The PDK used here is ASAP7 with modified .lib files: the timing, capacitance and power values were changed, while the .lef, .gds and wire RC files are unchanged. All results below are for the modified .lib, and differ from what the original PDK gives.

$ cat src/rtl/trees_dma_rd_arbiter_pkg.sv
// Shared types for the DMA read arbiter: FSM states, captured request record, length clipping.
package trees_dma_pkg;

  typedef enum logic [1:0] {
    ARB  = 2'd0,
    CTRL = 2'd1,
    DATA = 2'd2
  } arb_state_e;

  localparam logic [2:0] DMA_SIZE_64 = 3'b011;

  typedef struct packed {
    logic [31:0] index;
    logic [31:0] length;
    logic [2:0]  size;
  } dma_req_t;

  function automatic logic [31:0] clip_len(input logic [31:0] len, input int unsigned max_len);
    return (len > max_len) ? 32'(max_len) : len;
  endfunction

endpackage

$ cat src/rtl/trees_dma_rd_arbiter_if.sv
// ESP DMA read port (ctrl + chnl); master = arbiter side, slave = DMA engine side.
interface trees_dma_rd_arbiter_if;
  logic        dma_read_ctrl_ready;
  logic        dma_read_ctrl_valid;
  logic [31:0] dma_read_ctrl_data_index;
  logic [31:0] dma_read_ctrl_data_length;
  logic [2:0]  dma_read_ctrl_data_size;
  logic        dma_read_ctrl_data_user;
  logic        dma_read_chnl_ready;
  logic        dma_read_chnl_valid;
  logic [63:0] dma_read_chnl_data;

  modport master (
    input  dma_read_ctrl_ready,
    output dma_read_ctrl_valid, dma_read_ctrl_data_index, dma_read_ctrl_data_length,
    output dma_read_ctrl_data_size, dma_read_ctrl_data_user,
    output dma_read_chnl_ready,
    input  dma_read_chnl_valid, dma_read_chnl_data
  );

  modport slave (
    output dma_read_ctrl_ready,
    input  dma_read_ctrl_valid, dma_read_ctrl_data_index, dma_read_ctrl_data_length,
    input  dma_read_ctrl_data_size, dma_read_ctrl_data_user,
    input  dma_read_chnl_ready,
    output dma_read_chnl_valid, dma_read_chnl_data
  );
endinterface

$ cat src/rtl/trees_dma_rd_arbiter_rr_pick.sv
// Combinational round-robin picker: first asserted request at or after ptr, wrapping.
module rr_pick #(
  parameter int N  = 2,
  parameter int IW = (N > 1) ? $clog2(N) : 1
) (
  input  logic [N-1:0]  req,
  input  logic [IW-1:0] ptr,
  output logic [N-1:0]  onehot,
  output logic [IW-1:0] idx,
  output logic          any
);
  // Scan from farthest to nearest so the nearest hit is the last assignment.
  always_comb begin
    onehot = '0;
    idx    = '0;
    any    = 1'b0;
    for (int k = N - 1; k >= 0; k--) begin
      if (req[(int'(ptr) + k) % N]) begin
        any    = 1'b1;
        idx    = IW'((int'(ptr) + k) % N);
        onehot = N'(1) << ((int'(ptr) + k) % N);
      end
    end
  end
endmodule

$ cat src/rtl/trees_dma_rd_arbiter.sv
// Round-robin arbiter granting whole read transactions on one ESP DMA read port.
// Optional TREES_ARB_PERF_EN adds per-requester saturating wait-cycle counters (perf_wait).
module trees_dma_rd_arbiter
  import trees_dma_pkg::*;
#(
  parameter int N_REQ   = 2,
  parameter int MAX_LEN = 65536
) (
  input  logic                 clk,
  input  logic                 rst,
  input  logic [N_REQ-1:0]     req_ctrl_valid,
  output logic [N_REQ-1:0]     req_ctrl_ready,
  input  logic [N_REQ*32-1:0]  req_ctrl_index,
  input  logic [N_REQ*32-1:0]  req_ctrl_length,
  input  logic [N_REQ*3-1:0]   req_ctrl_size,
  output logic [N_REQ-1:0]     req_chnl_valid,
  input  logic [N_REQ-1:0]     req_chnl_ready,
  output logic [63:0]          req_chnl_data,
  output logic [N_REQ-1:0]     grant,
`ifdef TREES_ARB_PERF_EN
  output logic [N_REQ*32-1:0]  perf_wait,
`endif
  trees_dma_rd_arbiter_if.master dma
);
  localparam int IW = (N_REQ > 1) ? $clog2(N_REQ) : 1;
  localparam int CW = $clog2(MAX_LEN) + 1;

  arb_state_e       state;
  dma_req_t         cur;
  logic             ctrl_valid_q;
  logic [IW-1:0]    rr_ptr, win_idx, pick_idx, next_ptr;
  logic [N_REQ-1:0] pick_oh;
  logic             pick_any;
  logic [CW-1:0]    beat_cnt;
  logic             beat_acc, last_beat;

  rr_pick #(.N(N_REQ), .IW(IW)) u_rr_pick (
    .req    (req_ctrl_valid),
    .ptr    (rr_ptr),
    .onehot (pick_oh),
    .idx    (pick_idx),
    .any    (pick_any)
  );

  assign next_ptr  = (win_idx == IW'(N_REQ - 1)) ? '0 : win_idx + 1'b1;
  assign last_beat = ({{(32-CW){1'b0}}, beat_cnt} == cur.length - 32'd1);

  // Data path is a straight wire to the owner; nothing is buffered here.
  assign dma.dma_read_chnl_ready = (state == DATA) && req_chnl_ready[win_idx];
  assign beat_acc                = dma.dma_read_chnl_ready && dma.dma_read_chnl_valid;
  assign req_chnl_valid          = (state == DATA && dma.dma_read_chnl_valid) ? grant : '0;
  assign req_chnl_data           = (state == DATA) ? dma.dma_read_chnl_data : '0;

  assign dma.dma_read_ctrl_valid       = ctrl_valid_q;
  assign dma.dma_read_ctrl_data_index  = cur.index;
  assign dma.dma_read_ctrl_data_length = cur.length;
  assign dma.dma_read_ctrl_data_size   = cur.size;
  assign dma.dma_read_ctrl_data_user   = 1'b0;

  always_ff @(posedge clk or posedge rst) begin
    if (rst) begin
      state          <= ARB;
      cur            <= '0;
      ctrl_valid_q   <= 1'b0;
      rr_ptr         <= '0;
      win_idx        <= '0;
      beat_cnt       <= '0;
      grant          <= '0;
      req_ctrl_ready <= '0;
    end else begin
      req_ctrl_ready <= '0;
      case (state)
        ARB: begin
          if (pick_any) begin
            win_idx        <= pick_idx;
            grant          <= pick_oh;
            req_ctrl_ready <= pick_oh;
            cur.index      <= req_ctrl_index[int'(pick_idx)*32 +: 32];
            cur.length     <= clip_len(req_ctrl_length[int'(pick_idx)*32 +: 32], MAX_LEN);
            cur.size       <= req_ctrl_size[int'(pick_idx)*3 +: 3];
            ctrl_valid_q   <= 1'b1;
            beat_cnt       <= '0;
            state          <= CTRL;
          end
        end
        CTRL: begin
          if (dma.dma_read_ctrl_ready) begin
            ctrl_valid_q <= 1'b0;
            // A zero-length read still rotates priority so it cannot hog the port.
            if (cur.length == '0) begin
              grant  <= '0;
              rr_ptr <= next_ptr;
              state  <= ARB;
            end else begin
              state <= DATA;
            end
          end
        end
        DATA: begin
          if (beat_acc) begin
            beat_cnt <= beat_cnt + 1'b1;
            if (last_beat) begin
              grant  <= '0;
              rr_ptr <= next_ptr;
              state  <= ARB;
            end
          end
        end
        default: state <= ARB;
      endcase
    end
  end

`ifdef TREES_ARB_PERF_EN
  always_ff @(posedge clk or posedge rst) begin
    if (rst) begin
      perf_wait <= '0;
    end else begin
      for (int i = 0; i < N_REQ; i++) begin
        if (req_ctrl_valid[i] && !grant[i] && perf_wait[i*32 +: 32] != 32'hFFFF_FFFF)
          perf_wait[i*32 +: 32] <= perf_wait[i*32 +: 32] + 32'd1;
      end
    end
  end
`endif

endmodule

$ cat src/flat_wrapper.sv
// flat-port wrapper written by rule: the top's interface ports become plain ports
module trees_dma_rd_arbiter_flat import trees_dma_pkg::*;
#(
  parameter int N_REQ   = 2,
  parameter int MAX_LEN = 65536
)
  (clk, rst, req_ctrl_valid, req_ctrl_ready, req_ctrl_index, req_ctrl_length, req_ctrl_size, req_chnl_valid, req_chnl_ready, req_chnl_data, grant, dma_dma_read_ctrl_ready, dma_dma_read_ctrl_valid, dma_dma_read_ctrl_data_index, dma_dma_read_ctrl_data_length, dma_dma_read_ctrl_data_size, dma_dma_read_ctrl_data_user, dma_dma_read_chnl_ready, dma_dma_read_chnl_valid, dma_dma_read_chnl_data);
  trees_dma_rd_arbiter_if dma_i ();
  input  logic clk;
  input  logic rst;
  input  logic [N_REQ-1:0] req_ctrl_valid;
  output logic [N_REQ-1:0] req_ctrl_ready;
  input  logic [N_REQ*32-1:0] req_ctrl_index;
  input  logic [N_REQ*32-1:0] req_ctrl_length;
  input  logic [N_REQ*3-1:0] req_ctrl_size;
  output logic [N_REQ-1:0] req_chnl_valid;
  input  logic [N_REQ-1:0] req_chnl_ready;
  output logic [63:0] req_chnl_data;
  output logic [N_REQ-1:0] grant;
  input wire logic [$bits(dma_i.dma_read_ctrl_ready)-1:0] dma_dma_read_ctrl_ready;
  output wire logic [$bits(dma_i.dma_read_ctrl_valid)-1:0] dma_dma_read_ctrl_valid;
  output wire logic [$bits(dma_i.dma_read_ctrl_data_index)-1:0] dma_dma_read_ctrl_data_index;
  output wire logic [$bits(dma_i.dma_read_ctrl_data_length)-1:0] dma_dma_read_ctrl_data_length;
  output wire logic [$bits(dma_i.dma_read_ctrl_data_size)-1:0] dma_dma_read_ctrl_data_size;
  output wire logic [$bits(dma_i.dma_read_ctrl_data_user)-1:0] dma_dma_read_ctrl_data_user;
  output wire logic [$bits(dma_i.dma_read_chnl_ready)-1:0] dma_dma_read_chnl_ready;
  input wire logic [$bits(dma_i.dma_read_chnl_valid)-1:0] dma_dma_read_chnl_valid;
  input wire logic [$bits(dma_i.dma_read_chnl_data)-1:0] dma_dma_read_chnl_data;
  assign dma_i.dma_read_ctrl_ready = dma_dma_read_ctrl_ready;
  assign dma_dma_read_ctrl_valid = dma_i.dma_read_ctrl_valid;
  assign dma_dma_read_ctrl_data_index = dma_i.dma_read_ctrl_data_index;
  assign dma_dma_read_ctrl_data_length = dma_i.dma_read_ctrl_data_length;
  assign dma_dma_read_ctrl_data_size = dma_i.dma_read_ctrl_data_size;
  assign dma_dma_read_ctrl_data_user = dma_i.dma_read_ctrl_data_user;
  assign dma_dma_read_chnl_ready = dma_i.dma_read_chnl_ready;
  assign dma_i.dma_read_chnl_valid = dma_dma_read_chnl_valid;
  assign dma_i.dma_read_chnl_data = dma_dma_read_chnl_data;
  trees_dma_rd_arbiter #(.N_REQ(N_REQ), .MAX_LEN(MAX_LEN)) u_core (.clk(clk), .rst(rst), .req_ctrl_valid(req_ctrl_valid), .req_ctrl_ready(req_ctrl_ready), .req_ctrl_index(req_ctrl_index), .req_ctrl_length(req_ctrl_length), .req_ctrl_size(req_ctrl_size), .req_chnl_valid(req_chnl_valid), .req_chnl_ready(req_chnl_ready), .req_chnl_data(req_chnl_data), .grant(grant), .dma(dma_i));
endmodule
$ cat config.mk
export PLATFORM = asap7
export DESIGN_NAME = trees_dma_rd_arbiter_flat
export DESIGN_NICKNAME = d
export VERILOG_FILES = /design/src/rtl/trees_dma_rd_arbiter_pkg.sv /design/src/rtl/trees_dma_rd_arbiter_if.sv /design/src/rtl/trees_dma_rd_arbiter_rr_pick.sv /design/src/rtl/trees_dma_rd_arbiter.sv /design/src/flat_wrapper.sv
export SDC_FILE = /design/constraint.sdc
export NUM_CORES = 1
export LEC_CHECK = 0
export BC_NLDM_LIB_FILES = /design/modified/asap7sc7p5t_AO_RVT_FF_nldm_211120.lib /design/modified/asap7sc7p5t_INVBUF_RVT_FF_nldm_220122.lib /design/modified/asap7sc7p5t_OA_RVT_FF_nldm_211120.lib /design/modified/asap7sc7p5t_SIMPLE_RVT_FF_nldm_211120.lib /design/modified/asap7sc7p5t_SEQ_RVT_FF_nldm_220123.lib
export BUFFER_PORTS_ARGS = -buffer_cell BUFx4_ASAP7_75t_R
export CAP_MARGIN = 10
export CORE_MARGIN = 2.5
export CORE_UTILIZATION = 50
export CORNER = BC
export CTS_BUF_LIST = BUFx4_ASAP7_75t_R
export DETAILED_ROUTE_END_ITERATION = 10
export PLACE_DENSITY = 0.87
export SLEW_MARGIN = 20
export SYNTH_ARGS = -nofsm -noshare
export SYNTH_HDL_FRONTEND = slang
export SYNTH_HIERARCHICAL = 1
export SYNTH_MINIMUM_KEEP_SIZE = 0
export SYNTH_SLANG_ARGS = --single-unit
$ cat constraint.sdc
# times in ps, capacitances in fF
create_clock -name clk -period 460 [get_ports clk]
set_input_delay 0 -clock clk [delete_from_list [all_inputs] [get_ports clk]]
set_output_delay 0 -clock clk [all_outputs]
set_load 0.5 [all_outputs]
$ cat asap7_excerpts/config.mk
# Some lines of asap7/config.mk
# A value set with ?= is a default, which the design's own settings replace.
export DONT_USE_CELLS          = *x1p*_ASAP7* *xp*_ASAP7*
export DONT_USE_CELLS          += SDF* ICG*
export IO_PLACER_H             ?= M4
export IO_PLACER_V             ?= M5
export MIN_ROUTING_LAYER       ?= M2
export MIN_CLK_ROUTING_LAYER   ?= M4
export MAX_ROUTING_LAYER       ?= M7
$ cat asap7_excerpts/tech.lef
# Some lines of asap7/lef/asap7_tech_1x_201209.lef
LAYER M2
  TYPE ROUTING ;
  DIRECTION HORIZONTAL ;
  WIDTH 0.018 ;
  PITCH 0.045 0.036 ;
END M2
LAYER M3
  TYPE ROUTING ;
  DIRECTION VERTICAL ;
  PITCH 0.036 ;
  WIDTH 0.018 ;
END M3
LAYER M4
  TYPE ROUTING ;
  DIRECTION HORIZONTAL ;
  PITCH 0.048 ;
  WIDTH 0.024 ;
END M4
LAYER M5
  TYPE ROUTING ;
  DIRECTION VERTICAL ;
  PITCH 0.048 ;
  WIDTH 0.024 ;
END M5
LAYER M6
  TYPE ROUTING ;
  DIRECTION HORIZONTAL ;
  PITCH 0.064 ;
  WIDTH 0.032 ;
END M6
LAYER M7
  TYPE ROUTING ;
  DIRECTION VERTICAL ;
  PITCH 0.064 ;
  WIDTH 0.032 ;
  TYPE ROUTING ;
  DIRECTION VERTICAL ;
END M7
# Some lines of asap7/lef/asap7sc7p5t_28_R_1x_220121a.lef
SITE asap7sc7p5t
  CLASS CORE ;
  SIZE 0.054 BY 0.270 ;
END asap7sc7p5t
$ cat asap7_excerpts/setRC.tcl
# Some lines of asap7/setRC.tcl
# kohm/um and fF/um, for estimates until the routed wires are extracted.
set_layer_rc -layer M2 -resistance 4.62311E-02 -capacitance 1.84542E-01
set_layer_rc -layer M3 -resistance 3.63251E-02 -capacitance 1.53955E-01
set_layer_rc -layer M4 -resistance 2.03083E-02 -capacitance 1.89434E-01
set_layer_rc -layer M5 -resistance 1.93005E-02 -capacitance 1.71593E-01
set_layer_rc -layer M6 -resistance 1.18619E-02 -capacitance 1.76146E-01
set_layer_rc -layer M7 -resistance 1.25311E-02 -capacitance 1.47030E-01
set_wire_rc -signal -resistance 3.23151E-02 -capacitance 1.73323E-01
set_wire_rc -clock -resistance 5.13971E-02 -capacitance 1.44549E-01
$ cat asap7_excerpts/modified/cells.lib
/* Modified .lib (not the original ASAP7 values) */
/* Excerpt of the modified library that the flow read. It holds, for a selection of cell families,
   the type with the most total area after synthesis (run 1). It also covers part of the worst setup
   path after layout (run 1). Some of that path's arcs have their delay table, with only the index
   points near the path's slews and loads. Where several tables fit an arc's edges, the slowest sets
   its delay; tables that set no delay on this path are left out. The other tables are samples, cut
   to their first index points. All files have the units and conditions of the first. Other cells,
   attributes and tables are omitted. */
/* /design/modified/asap7sc7p5t_AO_RVT_FF_nldm_211120.lib (modified) */
library (asap7sc7p5t_AO_RVT_FF_nldm_211120) {
  delay_model : table_lookup;
  capacitive_load_unit (1,ff);
  leakage_power_unit : "1pW";
  time_unit : "1ps";
  voltage_unit : "1V";
  nom_voltage : 0.77;
  lu_table_template (delay_template_7x7_x1) {
    variable_1 : input_net_transition;
    variable_2 : total_output_net_capacitance;
  }
  power_lut_template (power_template_7x7_x1) {
    variable_1 : input_transition_time;
    variable_2 : total_output_net_capacitance;
  }
  cell (AO32x1_ASAP7_75t_R) {
    area : 0.11664;
    pin (Y) {
      direction : output;
      function : "(A1 * A2 * A3) + (B1 * B2)";
      max_capacitance : 46.08;
      timing () {
        related_pin : "A1";
        timing_sense : positive_unate;
        timing_type : combinational;
        when : "(A2 * A3 * !B1 * !B2)";
        cell_rise (delay_template_7x7_x1) {
          index_1 ("40, 80");
          index_2 ("0.72, 1.44");
          values ( \
            "16.3051, 18.0185", \
            "19.5993, 21.3148" \
          );
        }
      }
    }
    pin (A1) {
      direction : input;
      capacitance : 0.57817;
      rise_capacitance : 0.573074;
      fall_capacitance : 0.57817;
    }
    pin (A2) {
      direction : input;
      capacitance : 0.488526;
      rise_capacitance : 0.488526;
      fall_capacitance : 0.485044;
    }
    pin (A3) {
      direction : input;
      capacitance : 0.538146;
      rise_capacitance : 0.538146;
      fall_capacitance : 0.534385;
    }
    pin (B1) {
      direction : input;
      capacitance : 0.505345;
      rise_capacitance : 0.504565;
      fall_capacitance : 0.505345;
    }
    pin (B2) {
      direction : input;
      capacitance : 0.460813;
      rise_capacitance : 0.460813;
      fall_capacitance : 0.455473;
    }
  }
  cell (AOI21x1_ASAP7_75t_R) {
    area : 0.11664;
    leakage_power () {
      value : 133.308;
    }
    pin (Y) {
      direction : output;
      function : "(!A1 * !B) + (!A2 * !B)";
      max_capacitance : 23.04;
      internal_power () {
        related_pin : "B";
        when : "(!A1 * !A2)";
        rise_power (power_template_7x7_x1) {
          index_1 ("5, 10");
          index_2 ("0.36, 0.72");
          values ( \
            "0.305312, 0.309807", \
            "0.300174, 0.302668" \
          );
        }
      }
    }
    pin (A1) {
      direction : input;
      capacitance : 1.28938;
      rise_capacitance : 1.27221;
      fall_capacitance : 1.28938;
    }
    pin (A2) {
      direction : input;
      capacitance : 1.13336;
      rise_capacitance : 1.13239;
      fall_capacitance : 1.13336;
    }
    pin (B) {
      direction : input;
      capacitance : 1.29128;
      rise_capacitance : 1.29128;
      fall_capacitance : 1.2887;
    }
  }
}
/* /design/modified/asap7sc7p5t_INVBUF_RVT_FF_nldm_220122.lib (modified) */
library (asap7sc7p5t_INVBUF_RVT_FF_nldm_211120) {
  lu_table_template (delay_template_7x7_x1) {
    variable_1 : input_net_transition;
    variable_2 : total_output_net_capacitance;
  }
  cell (BUFx2_ASAP7_75t_R) {
    area : 0.0729;
    leakage_power () {
      value : 138.296;
    }
    pin (Y) {
      direction : output;
      function : "A";
      max_capacitance : 92.16;
      timing () {
        related_pin : "A";
        timing_sense : positive_unate;
        timing_type : combinational;
        cell_rise (delay_template_7x7_x1) {
          index_1 ("5, 10");
          index_2 ("1.44, 2.88");
          values ( \
            "12.3197, 14.54", \
            "13.8, 16.0146" \
          );
        }
      }
    }
    pin (A) {
      direction : input;
      capacitance : 0.559731;
      rise_capacitance : 0.559731;
      fall_capacitance : 0.559405;
    }
  }
  cell (INVx1_ASAP7_75t_R) {
    area : 0.04374;
    leakage_power () {
      value : 73.7126;
    }
    pin (Y) {
      direction : output;
      function : "!A";
      max_capacitance : 46.08;
      timing () {
        related_pin : "A";
        timing_sense : negative_unate;
        timing_type : combinational;
        cell_rise (delay_template_7x7_x1) {
          index_1 ("10, 20, 40, 80");
          index_2 ("1.44, 2.88, 5.76");
          values ( \
            "6.9302, 9.94468, 15.9484", \
            "9.12813, 12.6987, 18.7055", \
            "12.1551, 16.9382, 24.1808", \
            "16.4243, 22.8002, 32.5506" \
          );
        }
      }
    }
    pin (A) {
      direction : input;
      capacitance : 0.717902;
      rise_capacitance : 0.717862;
      fall_capacitance : 0.717902;
    }
  }
}
/* /design/modified/asap7sc7p5t_OA_RVT_FF_nldm_211120.lib (modified) */
library (asap7sc7p5t_OA_RVT_FF_nldm_211120) {
  lu_table_template (delay_template_7x7_x1) {
    variable_1 : input_net_transition;
    variable_2 : total_output_net_capacitance;
  }
  cell (OA211x2_ASAP7_75t_R) {
    area : 0.11664;
    leakage_power () {
      value : 279.07;
    }
    pin (Y) {
      direction : output;
      function : "(A1 * B * C) + (A2 * B * C)";
      max_capacitance : 92.16;
    }
    pin (A1) {
      direction : input;
      capacitance : 0.638576;
      rise_capacitance : 0.633234;
      fall_capacitance : 0.638576;
    }
    pin (A2) {
      direction : input;
      capacitance : 0.673094;
      rise_capacitance : 0.672679;
      fall_capacitance : 0.673094;
    }
    pin (B) {
      direction : input;
      capacitance : 0.51568;
      rise_capacitance : 0.51568;
      fall_capacitance : 0.507743;
    }
    pin (C) {
      direction : input;
      capacitance : 0.527768;
      rise_capacitance : 0.527768;
      fall_capacitance : 0.518188;
    }
  }
  cell (OA21x2_ASAP7_75t_R) {
    area : 0.10206;
    pin (Y) {
      direction : output;
      function : "(A1 * B) + (A2 * B)";
      max_capacitance : 92.16;
      timing () {
        related_pin : "A1";
        timing_sense : positive_unate;
        timing_type : combinational;
        cell_rise (delay_template_7x7_x1) {
          index_1 ("5, 10, 20");
          index_2 ("23.04, 46.08, 92.16");
          values ( \
            "34.5068, 57.3431, 102.913", \
            "35.6195, 58.4541, 104.029", \
            "37.7152, 60.5479, 106.126" \
          );
        }
      }
    }
    pin (A1) {
      direction : input;
      capacitance : 0.729661;
      rise_capacitance : 0.719942;
      fall_capacitance : 0.729661;
    }
    pin (A2) {
      direction : input;
      capacitance : 0.765218;
      rise_capacitance : 0.765218;
      fall_capacitance : 0.765137;
    }
    pin (B) {
      direction : input;
      capacitance : 0.750859;
      rise_capacitance : 0.750859;
      fall_capacitance : 0.742517;
    }
  }
  cell (OAI21x1_ASAP7_75t_R) {
    area : 0.11664;
    pin (Y) {
      direction : output;
      function : "(!A1 * !A2) + (!B)";
      max_capacitance : 46.08;
      timing () {
        related_pin : "A1";
        timing_sense : negative_unate;
        timing_type : combinational;
        cell_rise (delay_template_7x7_x1) {
          index_1 ("10, 20");
          index_2 ("5.76, 11.52, 23.04, 46.08");
          values ( \
            "16.5378, 27.5738, 49.4467, 93.1612", \
            "19.0004, 29.9132, 51.6961, 95.4465" \
          );
        }
      }
    }
    pin (A1) {
      direction : input;
      capacitance : 1.46227;
      rise_capacitance : 1.46227;
      fall_capacitance : 1.44541;
    }
    pin (A2) {
      direction : input;
      capacitance : 1.27313;
      rise_capacitance : 1.27158;
      fall_capacitance : 1.27313;
    }
    pin (B) {
      direction : input;
      capacitance : 1.62709;
      rise_capacitance : 1.62636;
      fall_capacitance : 1.62709;
    }
  }
}
/* /design/modified/asap7sc7p5t_SIMPLE_RVT_FF_nldm_211120.lib (modified) */
library (asap7sc7p5t_SIMPLE_RVT_FF_nldm_250407) {
  lu_table_template (delay_template_7x7) {
    variable_1 : input_net_transition;
    variable_2 : total_output_net_capacitance;
  }
  power_lut_template (power_template_7x7) {
    variable_1 : input_transition_time;
    variable_2 : total_output_net_capacitance;
  }
  cell (AND3x1_ASAP7_75t_R) {
    area : 0.08748;
    cell_leakage_power : 167.654;
    leakage_power () {
      value : 167.654;
    }
    pin (Y) {
      direction : output;
      function : "(A * B * C)";
      max_capacitance : 46.08;
      timing () {
        related_pin : "A";
        timing_sense : positive_unate;
        timing_type : combinational;
        cell_rise (delay_template_7x7) {
          index_1 ("5, 10");
          index_2 ("0.72, 1.44");
          values ( \
            "15.8741, 18.454", \
            "17.1396, 19.7052" \
          );
        }
      }
      internal_power () {
        related_pin : "C";
        rise_power (power_template_7x7) {
          index_1 ("5, 10");
          index_2 ("0.72, 1.44");
          values ( \
            "0.336776, 0.345922", \
            "0.326846, 0.335893" \
          );
        }
      }
    }
    pin (A) {
      direction : input;
      capacitance : 0.640256;
      rise_capacitance : 0.639374;
      fall_capacitance : 0.640256;
    }
    pin (B) {
      direction : input;
      capacitance : 0.600198;
      rise_capacitance : 0.600198;
      fall_capacitance : 0.58925;
    }
    pin (C) {
      direction : input;
      capacitance : 0.632509;
      rise_capacitance : 0.632509;
      fall_capacitance : 0.620808;
    }
  }
  cell (NAND2x1_ASAP7_75t_R) {
    area : 0.08748;
    cell_leakage_power : 210.306;
    leakage_power () {
      value : 210.306;
    }
    pin (Y) {
      direction : output;
      function : "(!A) + (!B)";
      max_capacitance : 46.08;
      timing () {
        related_pin : "A";
        timing_sense : negative_unate;
        timing_type : combinational;
        cell_rise (delay_template_7x7) {
          index_1 ("5, 10");
          index_2 ("0.72, 1.44, 2.88");
          values ( \
            "6.4366, 8.09848, 11.3289", \
            "7.797, 9.46881, 12.7212" \
          );
        }
      }
    }
    pin (A) {
      direction : input;
      capacitance : 0.960292;
      rise_capacitance : 0.960292;
      fall_capacitance : 0.930326;
    }
    pin (B) {
      direction : input;
      capacitance : 0.961689;
      rise_capacitance : 0.960257;
      fall_capacitance : 0.961689;
    }
  }
  cell (NOR2x1_ASAP7_75t_R) {
    area : 0.08748;
    cell_leakage_power : 115.141;
    leakage_power () {
      value : 115.141;
    }
    pin (Y) {
      direction : output;
      function : "(!A * !B)";
      max_capacitance : 46.08;
      timing () {
        related_pin : "A";
        timing_sense : negative_unate;
        timing_type : combinational;
        cell_rise (delay_template_7x7) {
          index_1 ("5, 10, 20");
          index_2 ("0.72, 1.44");
          values ( \
            "7.07036, 9.03887", \
            "8.34035, 10.3717", \
            "9.97651, 12.3984" \
          );
        }
      }
    }
    pin (A) {
      direction : input;
      capacitance : 1.11123;
      rise_capacitance : 1.07381;
      fall_capacitance : 1.11123;
    }
    pin (B) {
      direction : input;
      capacitance : 1.12627;
      rise_capacitance : 1.12627;
      fall_capacitance : 1.12427;
    }
  }
  cell (OR4x1_ASAP7_75t_R) {
    area : 0.10206;
    cell_leakage_power : 146.824;
    leakage_power () {
      value : 146.824;
    }
    pin (Y) {
      direction : output;
      function : "(A) + (B) + (C) + (D)";
      max_capacitance : 46.08;
    }
    pin (A) {
      direction : input;
      capacitance : 0.637222;
      rise_capacitance : 0.637222;
      fall_capacitance : 0.635719;
    }
    pin (B) {
      direction : input;
      capacitance : 0.595236;
      rise_capacitance : 0.58408;
      fall_capacitance : 0.595236;
    }
    pin (C) {
      direction : input;
      capacitance : 0.593964;
      rise_capacitance : 0.581676;
      fall_capacitance : 0.593964;
    }
    pin (D) {
      direction : input;
      capacitance : 0.61153;
      rise_capacitance : 0.59817;
      fall_capacitance : 0.61153;
    }
  }
  cell (OR5x1_ASAP7_75t_R) {
    area : 0.11664;
    pin (Y) {
      direction : output;
      function : "(A) + (B) + (C) + (D) + (E)";
      max_capacitance : 46.08;
      timing () {
        related_pin : "D";
        timing_sense : positive_unate;
        timing_type : combinational;
        cell_fall (delay_template_7x7) {
          index_1 ("10, 20");
          index_2 ("1.44, 2.88, 5.76");
          values ( \
            "24.939, 28.5911, 34.6287", \
            "26.1128, 29.7628, 35.8015" \
          );
        }
      }
    }
    pin (A) {
      direction : input;
      capacitance : 0.55032;
      rise_capacitance : 0.55032;
      fall_capacitance : 0.548473;
    }
    pin (B) {
      direction : input;
      capacitance : 0.506804;
      rise_capacitance : 0.495751;
      fall_capacitance : 0.506804;
    }
    pin (C) {
      direction : input;
      capacitance : 0.50486;
      rise_capacitance : 0.493271;
      fall_capacitance : 0.50486;
    }
    pin (D) {
      direction : input;
      capacitance : 0.505254;
      rise_capacitance : 0.492765;
      fall_capacitance : 0.505254;
    }
    pin (E) {
      direction : input;
      capacitance : 0.5448;
      rise_capacitance : 0.531515;
      fall_capacitance : 0.5448;
    }
  }
  cell (TIEHIx1_ASAP7_75t_R) {
    area : 0.04374;
    cell_leakage_power : 2.25725;
    leakage_power () {
      value : 2.25725;
    }
    pin (H) {
      direction : output;
      function : "1";
    }
  }
  cell (XOR2x2_ASAP7_75t_R) {
    area : 0.16038;
    cell_leakage_power : 272.856;
    leakage_power () {
      value : 272.856;
    }
    pin (Y) {
      direction : output;
      function : "(A * !B) + (!A * B)";
      max_capacitance : 92.16;
      timing () {
        related_pin : "A";
        timing_sense : non_unate;
        timing_type : combinational;
        cell_rise (delay_template_7x7) {
          index_1 ("5, 10");
          index_2 ("1.44, 2.88, 5.76");
          values ( \
            "27.461, 30.5343, 35.7661", \
            "29.2053, 32.2836, 37.5143" \
          );
        }
      }
    }
    pin (A) {
      direction : input;
      capacitance : 1.01574;
      rise_capacitance : 0.937093;
      fall_capacitance : 1.01574;
    }
    pin (B) {
      direction : input;
      capacitance : 1.10337;
      rise_capacitance : 1.10337;
      fall_capacitance : 1.0967;
    }
  }
}
/* /design/modified/asap7sc7p5t_SEQ_RVT_FF_nldm_220123.lib (modified) */
library (asap7sc7p5t_SEQ_RVT_FF_nldm_220123) {
  lu_table_template (delay_template_7x7) {
    variable_1 : input_net_transition;
    variable_2 : total_output_net_capacitance;
  }
  power_lut_template (passive_power_template_7x1) {
    variable_1 : input_transition_time;
  }
  cell (DFFASRHQNx1_ASAP7_75t_R) {
    area : 0.37908;
    leakage_power () {
      value : 274.566;
    }
    pin (QN) {
      direction : output;
      function : "IQN";
      max_capacitance : 46.08;
      timing () {
        related_pin : "CLK";
        timing_sense : non_unate;
        timing_type : rising_edge;
        cell_fall (delay_template_7x7) {
          index_1 ("10, 20, 40");
          index_2 ("2.88, 5.76");
          values ( \
            "59.8852, 71.8269", \
            "63.3629, 75.3052", \
            "68.4935, 80.4455" \
          );
        }
      }
    }
    pin (CLK) {
      direction : input;
      capacitance : 0.664161;
      rise_capacitance : 0.664161;
      fall_capacitance : 0.663905;
      internal_power () {
        when : "(!D * !RESETN * !SETN * !QN)";
        rise_power (passive_power_template_7x1) {
          index_1 ("5, 10");
          values ( \
            "0.34119, 0.336253" \
          );
        }
      }
    }
    pin (D) {
      direction : input;
      capacitance : 0.822926;
      rise_capacitance : 0.822926;
      fall_capacitance : 0.819075;
    }
    pin (RESETN) {
      direction : input;
      capacitance : 1.05984;
      rise_capacitance : 1.05984;
      fall_capacitance : 1.0564;
    }
    pin (SETN) {
      direction : input;
      capacitance : 1.53709;
      rise_capacitance : 1.53399;
      fall_capacitance : 1.53709;
    }
    ff (IQN,IQNN) {
      clear : "!SETN";
      clocked_on : "CLK";
      next_state : "!D";
      preset : "!RESETN";
    }
  }
}
# results with the modified .lib
## Cells and area after synthesis (run 1), for the excerpt's cell types

Cells by type:

| cell type | number | area (um^2) |
|---|---|---|
| DFFASRHQNx1 | 78 | 29.568 |
| AND3x1 | 82 | 7.173 |
| AOI21x1 | 40 | 4.666 |
| BUFx2 | 63 | 4.593 |
| INVx1 | 104 | 4.549 |
| OA211x2 | 35 | 4.082 |
| NAND2x1 | 45 | 3.937 |
| XOR2x2 | 15 | 2.406 |
| AO32x1 | 17 | 1.983 |
| OR4x1 | 15 | 1.531 |
| OA21x2 | 14 | 1.429 |
| OAI21x1 | 9 | 1.050 |
| OR5x1 | 6 | 0.700 |
| NOR2x1 | 3 | 0.262 |
| TIEHIx1 | 1 | 0.044 |
| types not in the excerpt (22) | 131 | 14.172 |
| total | 658 | 82.144 |

## Cell delays on the worst setup path of the routed design (run 1)

With extracted wires. A load is pins plus wire; the timer also models wire resistance, so a delay can differ from the table's value at that load.

| start of the path | value |
|---|---|
| path type | register to register |
| clock arrival at the launching flip-flop | 46.2 ps |

Arc by arc:

| cell type | timing arc | transitions | wire delay to the input (ps) | input slew (ps) | output load (fF) | arc delay (ps) | output arrival (ps) |
|---|---|---|---|---|---|---|---|
| DFFASRHQNx1 | CLK -> QN | rise -> fall | 0.0 | 20.4 | 3.01 | 63.9 | 110.1 |
| INVx1 | A -> Y | fall -> rise | 0.3 | 34.6 | 2.49 | 14.4 | 124.7 |
| OA21x2 | A1 -> Y | rise -> rise | 0.4 | 18.8 | 38.63 | 45.4 | 170.5 |
| INVx1 | A -> Y | rise -> fall | 15.6 | 107.8 | 17.99 | 58.1 | 244.2 |
| AO21x1 | A1 -> Y | fall -> fall | 2.6 | 90.0 | 2.07 | 22.7 | 269.6 |
| OR5x1 | D -> Y | fall -> fall | 0.3 | 10.4 | 1.69 | 25.6 | 295.4 |
| OAI21x1 | A1 -> Y | fall -> rise | 0.2 | 12.0 | 11.56 | 27.3 | 322.9 |
| AO32x1 | A1 -> Y | rise -> rise | 2.0 | 56.5 | 0.67 | 17.5 | 342.4 |
| BUFx2 | A -> Y | rise -> rise | 0.1 | 8.1 | 1.19 | 12.8 | 355.2 |

| end of the path | value |
|---|---|
| arrival | 355.4 ps |
| data required time | 491.6 ps |
| path slack | 136.2 ps |

# results with the modified .lib
==> flow_summary_export.csv, run 1 <==
group,metric,value,unit
floorplan,die_h,17.8,um
yosys,ys_warn_count,34,
route,drcViolationCount,0,
power,pwr_density_cell,12000,nW/um2
timing,fmax,3090,MHz
yosys,syn_inst,658,
yosys,seq_area_frac_synth,36.0,%
power,p_int,1.06,mW
yosys,synth_simple_gate_area_share,26.0,%
timing,final-hold-violation-count,0,
yosys,netlist_area,82.1,um2
timing,tightestPinTransition,220,ps
yosys,synth_comb_area_leader,"simple AND/OR/NAND/NOR gates",
floorplan,num_rows,46,
floorplan,die-area,317,um2
clock_network,cts-root-buf,"BUFx4",
placed_design,post_dp_cell_area,118,um2
hold_path,hold_class,"in -> reg",
route,vias_per_cell,7.41,
power,switching_share,37.4,%
placed_design,placed_cells,1109,
clock_network,cts_buffer_depth,2,
placed_design,port_buffers,329,
timing,maxSlewViolCount,0,
status,status,"complete, no violations",
finish,diodes,0,
timing,setup_viol,0,
grt,grt_overflow,0,
floorplan,fp.coreArea,158,um2
finish,layout-drive-gt1-share,58.2,%
grt,grt_pass1_wl,5380,um
floorplan,start_util,51.9,%
route,routed_wl,4440,um
route,drtPass1Iterations,4,
clock_network,cts_made_buffers,9,
power,seqPwrFrac,24.0,%
setup_path,slowest_stage,"DFFASRHQNx1",
placed_design,gp_congestion,0.579,
yosys,synth_fa_ha_area_share,0,%
finish,layout_common_cells,"338 x BUFx4, 294 x BUFx2, 104 x INVx1, 82 x AND3x1",
setup_path,crit_arrival,355,ps
clock_network,h-tree-depth,3,
setup_path,critPathRequiredTime,492,ps
power,ir_drop,4.73,mV
clock_network,cts_tree,"done",
grt,grt_max_degree,68,
yosys,avgSynthCellArea,0.125,um2
setup_path,worstPathCellList,"INVx1 > OA21x2 > INVx1 > AO21x1 > OR5x1 > OAI21x1 > AO32x1 > BUFx2",
yosys,synth_cell_types,37,
power,p_clk_share,11.4,%
route,routedWlPerCell,3.13,um
setup_path,slowest_delay,64,ps
yosys,synth_compound_area_share,20.3,%
finish,fillCellCount,442,
power,p_total,1.69,mW
setup_path,crit_fanout,44,
yosys,ys_ff_latch,78,
setup_path,crit_path_start_kind,"flip-flop",
yosys,synth_xor_area_share,5.73,%
grt,grt_pass1_vias,8759,
timing,post-route-min-period,324,ps
clock_network,clkSinkCount,78,
power,pwr-share-comb,64.5,%
setup_path,crit_path_frequent_cell,"INVx1",
route,ant_nets,0,
clock_network,cts_resized,0,
timing,whs,1.21,ps
route,route.vias.total,10500,
placed_design,hpwl,2460,um
timing,post-route-period-util,70.4,%
setup_path,endpoint_kind,"flip-flop",
setup_path,critical_path_class,"reg -> reg",
finish,synthToLayoutAreaGrowth,71.1,%
run,drv_cap,0,
floorplan,die_width,17.8,um
clock_network,clk_pin_slew,23,ps
timing,clock_skew,4.57,ps
finish,final_area,141,um2
finish,layout_commonest_cell,"BUFx4",
finish,layout.cells.non_filler,1419,
timing,slew_headroom,31.2,%
finish,layout.nets,1528,
route,drtIter0Drc,378,
timing,tns,0,ps
power,power.leakage,157,nW
timing,rsz0062_at_grt,"no",
floorplan,num_io_pins,346,
grt,grtUsageTotal,13.7,%
power,p_sw,0.632,mW
clock_network,clk_latency,49,ps
## critical path, delay by kind of cell, from the launching register on
family	cells	cell delay, ps
buffers and inverters	3	85
DFF	1	64
and+or+nand+nor	1	26
AOI/OAI and AO/OA	4	113
## per-layer routing
metal / part of all wire [%] / wire, um / global-route usage (%) / vias to the layer above
M7: 0.14 / 6 / 0 / -
M6: 0 / 0 / 0 / 2
M5: 7.5 / 333 / 6.15 / 2
M4: 22 / 994 / 10.6 / 289
M3: 46 / 2020 / 27.5 / 1633
M2: 24 / 1090 / 23.2 / 5144
M1: - / - / - / 3441
## layout make-up
class	instances	area [um2]	share of cell area (%)
repair buffers	628	55.4	39.4
multi-input cells	406	42.8	30.4
clock buffers	9	0.919	0.653
inverters	105	4.62	3.29
well taps	92	2.68	1.91
flip-flops and latches	78	29.6	21.0
tie cells	94	4.11	2.92
clock inverters	7	0.467	0.332
## cells in the mapped netlist
cell type / number / share of area (%)
AND2x2: 37 / 3.9
AND2x4: 1 / 0.18
AND3x1: 82 / 8.7
AND3x2: 2 / 0.25
AND4x1: 10 / 1.2
AND5x1: 3 / 0.43
AND5x2: 4 / 1.4
AO21x1: 33 / 3.5
AO221x1: 1 / 0.18
AO32x1: 17 / 2.4
AOI211x1: 1 / 0.21
AOI21x1: 40 / 5.7
BUFx2: 63 / 5.6
BUFx3: 1 / 0.11
BUFx6f: 3 / 0.53
DFFASRHQNx1: 78 / 36
INVx1: 104 / 5.5
INVx2: 1 / 0.071
NAND2x1: 45 / 4.8
NAND3x1: 1 / 0.20
NOR2x1: 3 / 0.32
OA211x2: 35 / 5.0
OA21x2: 14 / 1.7
OA22x2: 2 / 0.35
OAI21x1: 9 / 1.3
OR2x2: 4 / 0.43
OR2x4: 1 / 0.14
OR3x1: 9 / 0.96
OR3x2: 2 / 0.25
OR4x1: 15 / 1.9
OR5x1: 6 / 0.85
TIEHIx1: 1 / 0.053
TIELOx1: 1 / 0.053
XNOR2x1: 3 / 0.64
XNOR2x2: 10 / 2.0
XOR2x1: 1 / 0.21
XOR2x2: 15 / 2.9
## per-stage QoR
step	setup slack (ps)	utilization (%)
floorplan	222	-
CTS	153	85.8
global placement	163	74.4
finish	136	88.8
detailed placement	158	74.4
global route	133	88.8
## registers in the layout, summed over array words and instances (netlist names)
register	count
u_core/win_idx	1
u_core/rr_ptr	1
u_core/req_ctrl_ready	2
u_core/dma.dma_read_ctrl_data_length	17
u_core/dma.dma_read_ctrl_data_size	3
u_core/state	2
u_core/dma.dma_read_ctrl_valid	1
u_core/dma.dma_read_ctrl_data_index	32
u_core/beat_cnt	17
u_core/grant	2
## path summary, 6_finish.rpt
path / slack [ps] / startpoint / cells after the start / endpoint
setup / recovery: 136 / u_core/rr_ptr$_DFFE_PP0P_ / 8 / u_core/dma.dma_read_ctrl_data_length[5]$_DFFE_PP0P_
hold / removal: 1 / req_ctrl_valid[0] / 7 / u_core/grant[0]$_DFFE_PP0P_
setup reg to reg: 136 / u_core/rr_ptr$_DFFE_PP0P_ / 8 / u_core/dma.dma_read_ctrl_data_length[5]$_DFFE_PP0P_
hold reg to reg: 56 / u_core/dma.dma_read_ctrl_data_index[12]$_DFFE_PP0P_ / 2 / u_core/dma.dma_read_ctrl_data_index[12]$_DFFE_PP0P_
max in group asynchronous: 368 / rst / 7 / u_core/beat_cnt[4]$_DFFE_PP0P_
min in group asynchronous: 8 / rst / 6 / u_core/dma.dma_read_ctrl_data_length[12]$_DFFE_PP0P_
## cells by family (layout without fill, tap and decap cells)
family / Yosys count / in the layout
flip-flops: 78 / 78
other: 2 / 94
AO/OA/AOI/OAI: 152 / 152
buffers and inverters: 172 / 749
XOR/XNOR: 29 / 29
AND/OR/NAND/NOR: 225 / 225
## power by group through the flow
stage | sequential [mW] | clock [mW] | combinational [mW]
after global routing | 0.409 | 0.195 | 1.11
after CTS | 0.395 | 0.181 | 1.02
after detailed placement | 0.401 | 0 | 0.825
after global placement | 0.399 | 0 | 0.819
final | 0.407 | 0.193 | 1.09
after floorplan | 0.388 | 0 | 0.497
## timing repair
| item | in CTS | in global routing |
|---|---|---|
| setup buffers | 0 | 0 |
| hold endpoints to repair | 95 | 48 |
| hold buffers | 228 | 66 |
(Power assumes the default switching activity.)
==> run 2: changes to the inputs <==
--- a/config.mk
+++ b/config.mk
@@ -9,11 +9,11 @@
 export BUFFER_PORTS_ARGS = -buffer_cell BUFx4_ASAP7_75t_R
 export CAP_MARGIN = 10
 export CORE_MARGIN = 2.5
-export CORE_UTILIZATION = 50
+export CORE_UTILIZATION = 48
 export CORNER = BC
 export CTS_BUF_LIST = BUFx4_ASAP7_75t_R
 export DETAILED_ROUTE_END_ITERATION = 10
-export PLACE_DENSITY = 0.87
+export PLACE_DENSITY = 0.84
 export SLEW_MARGIN = 20
 export SYNTH_ARGS = -nofsm -noshare
 export SYNTH_HDL_FRONTEND = slang
==> constraint.sdc (replaced) <==
# times in ps, capacitances in fF
create_clock -name clk -period 335 [get_ports clk]
set_input_delay 0 -clock clk [delete_from_list [all_inputs] [get_ports clk]]
set_output_delay 0 -clock clk [all_outputs]
set_load 0.5 [all_outputs]
# results with the modified .lib
==> run 2 against run 1 <==
The flow now finishes with violations (negative hold slack). Sequential power is 36% higher. Flip-flop and latch count did not move. Clock skew fell by 0.43 ps. Maximum frequency is 13% higher. Global-route usage is 1.2 points lower. Critical endpoint is now u_core/dma.dma_read_ctrl_data_length[9]$_DFFE_PP0P_. Highest routed layer is now M6.
==> flow_summary_export.csv, run 2 (synthesis results as in run 1) <==
group,metric,value,unit
setup_path,critPathRequiredTime,367,ps
setup_path,critical_path_depth,8,
setup_path,path_delay_family,"compound AO/OA/AOI/OAI gates",
clock_network,clk_latency,49,ps
placed_design,hpwl,2440,um
route,routed_wl,4180,um
clock_network,clk_pin_slew,23,ps
setup_path,slowest_delay,62,ps
clock_network,postCtsSetupRepairBufs,0,
route,drtIter0Drc,278,
finish,layout_commonest_cell,"BUFx4",
route,drcViolationCount,0,
finish,diodes,0,
grt,grt_max_degree,72,
grt,grtUsageTotal,12.5,%
setup_path,slowest_stage,"DFFASRHQNx1",
finish,fillCellCount,552,
grt,m4_usage,9.01,%
setup_path,crit_path_start_kind,"flip-flop",
floorplan,die-area,327,um2
setup_path,crit_fanout,24,
finish,layout.nets,1527,
setup_path,r2r_cells,8,
placed_design,port_buffers,329,
floorplan,start_util,49.7,%
setup_path,crit_arrival,318,ps
clock_network,cts_buffer_depth,2,
timing,final-hold-violation-count,1,
timing,rsz0062_at_grt,"no",
status,violations,"negative hold slack",
grt,m3_usage,25.0,%
power,ir_drop,6.54,mV
power,p_total,2.30,mW
placed_design,gp_congestion,0.570,
finish,layout-drive-gt1-share,58.1,%
route,drtPass1Iterations,4,
route,route.vias.total,10200,
status,status,"finished, violations left",
route,ant_nets,0,
clock_network,hold_buffers,226,
grt,grt_pass1_wl,5040,um
timing,maxSlewViolCount,0,
clock_network,clkSinkCount,78,
clock_network,cts_tree,"done",
clock_network,h-tree-depth,3,
timing,tns,0,ps
setup_path,endpoint_kind,"flip-flop",
timing,fmax,3500,MHz
timing,post-route-period-util,85.3,%
grt,grt_use_m2,21.7,%
power,power.leakage,157,nW
finish,largest_register_ffs,32,
finish,synthToLayoutAreaGrowth,71.2,%
timing,clock_skew,4.14,ps
clock_network,cts_resized,0,
timing,setup_viol,0,
timing,whs,-0.988,ps
clock_network,cts-root-buf,"BUFx4",
setup_path,worstPathCellList,"INVx1 > OA21x2 > INVx1 > OA21x2 > OR5x1 > OAI21x1 > AO32x1 > BUFx2",
clock_network,cts_made_buffers,9,
floorplan,num_rows,47,
floorplan,die_h,18.1,um
finish,layout_common_cells,"338 x BUFx4, 291 x BUFx2, 104 x INVx1, 82 x AND3x1",
hold_path,hold_class,"in -> async",
timing,slew_headroom,44.7,%
grt,grt_overflow,0,
run,drv_cap,0,
setup_path,critPathBufInv,3,
floorplan,die_width,18.1,um
floorplan,num_io_pins,346,
power,pwr_density_cell,16300,nW/um2
timing,tightestPinTransition,177,ps
grt,grt_pass1_vias,8594,
route,routedWlPerCell,2.95,um
grt,grt_busiest_layer,"M3",
floorplan,fp.coreArea,165,um2
setup_path,critical_path_class,"reg -> reg",
timing,post-route-min-period,286,ps
route,vias_per_cell,7.17,
-- run 2: changes by cell type in the layout (fill, tap and decap cells not counted), sizes merged --
cell / change
BUF: -1
INV: -2
-- run 2: cell type report --
cell class / instances / area, um2 / share of cell area [%]
clock buffer: 9 / 0.919 / 0.653
clock inverter: 5 / 0.408 / 0.290
inverter: 105 / 4.62 / 3.29
multi-input combinational: 406 / 42.8 / 30.4
sequential: 78 / 29.6 / 21.0
tap: 94 / 2.74 / 1.95
tie: 94 / 4.11 / 2.92
timing repair buffer: 627 / 55.5 / 39.4
-- run 2: report_power, final --
part / switching, mW / internal [mW]
clock network: 0.163 / 0.0998
registers: 0.106 / 0.448
logic: 0.576 / 0.905
-- run 2: metrics by stage --
| stage | hold WS, ps | util (%) | setup WS, ps | std cells | instance area [um2] |
|---|---|---|---|---|---|
| floorplan | 0.429 | - | 97.1 | 750 | 86.2 |
| global placement | 17.1 | 71.5 | 83.0 | 1113 | 118 |
| detailed placement | 17.1 | 71.5 | 79.3 | 1113 | 118 |
| CTS | -29.1 | 82.3 | 65.1 | 1353 | 136 |
| global route | -5.16 | 85.1 | 44.5 | 1418 | 141 |
| finish | -0.988 | 85.1 | 49.1 | 1418 | 141 |
-- run 2: routing by layer --
metal / vias up / share of wire, % / routed length, um
M6: 0 / 0.072 / 3
M7: - / 0 / 0
M2: 5126 / 25 / 1040
M5: 3 / 9.2 / 384
M4: 276 / 19 / 815
M3: 1324 / 46 / 1930
M1: 3439 / - / -
-- run 2: worst register-to-register path: stages (launching register included) --
cell,delay (ps)
DFFASRHQNx1,62
INVx1,13
OA21x2,28
INVx1,57
OA21x2,25
OR5x1,26
OAI21x1,28
AO32x1,18
BUFx2,13
-- run 2: path summary, 6_finish.rpt --
path	start	to	slack, ps
hold reg to reg	u_core/dma.dma_read_ctrl_valid$_DFFE_PP0P_	u_core/dma.dma_read_ctrl_valid$_DFFE_PP0P_	51
setup / recovery	u_core/rr_ptr$_DFFE_PP0P_	u_core/dma.dma_read_ctrl_data_length[9]$_DFFE_PP0P_	49
min in group clk	req_ctrl_valid[0]	u_core/grant[0]$_DFFE_PP0P_	2
max in group asynchronous	rst	u_core/dma.dma_read_ctrl_data_length[4]$_DFFE_PP0P_	248
hold / removal	rst	u_core/dma.dma_read_ctrl_data_index[7]$_DFFE_PP0P_	-1
setup reg to reg	u_core/rr_ptr$_DFFE_PP0P_	u_core/dma.dma_read_ctrl_data_length[9]$_DFFE_PP0P_	49
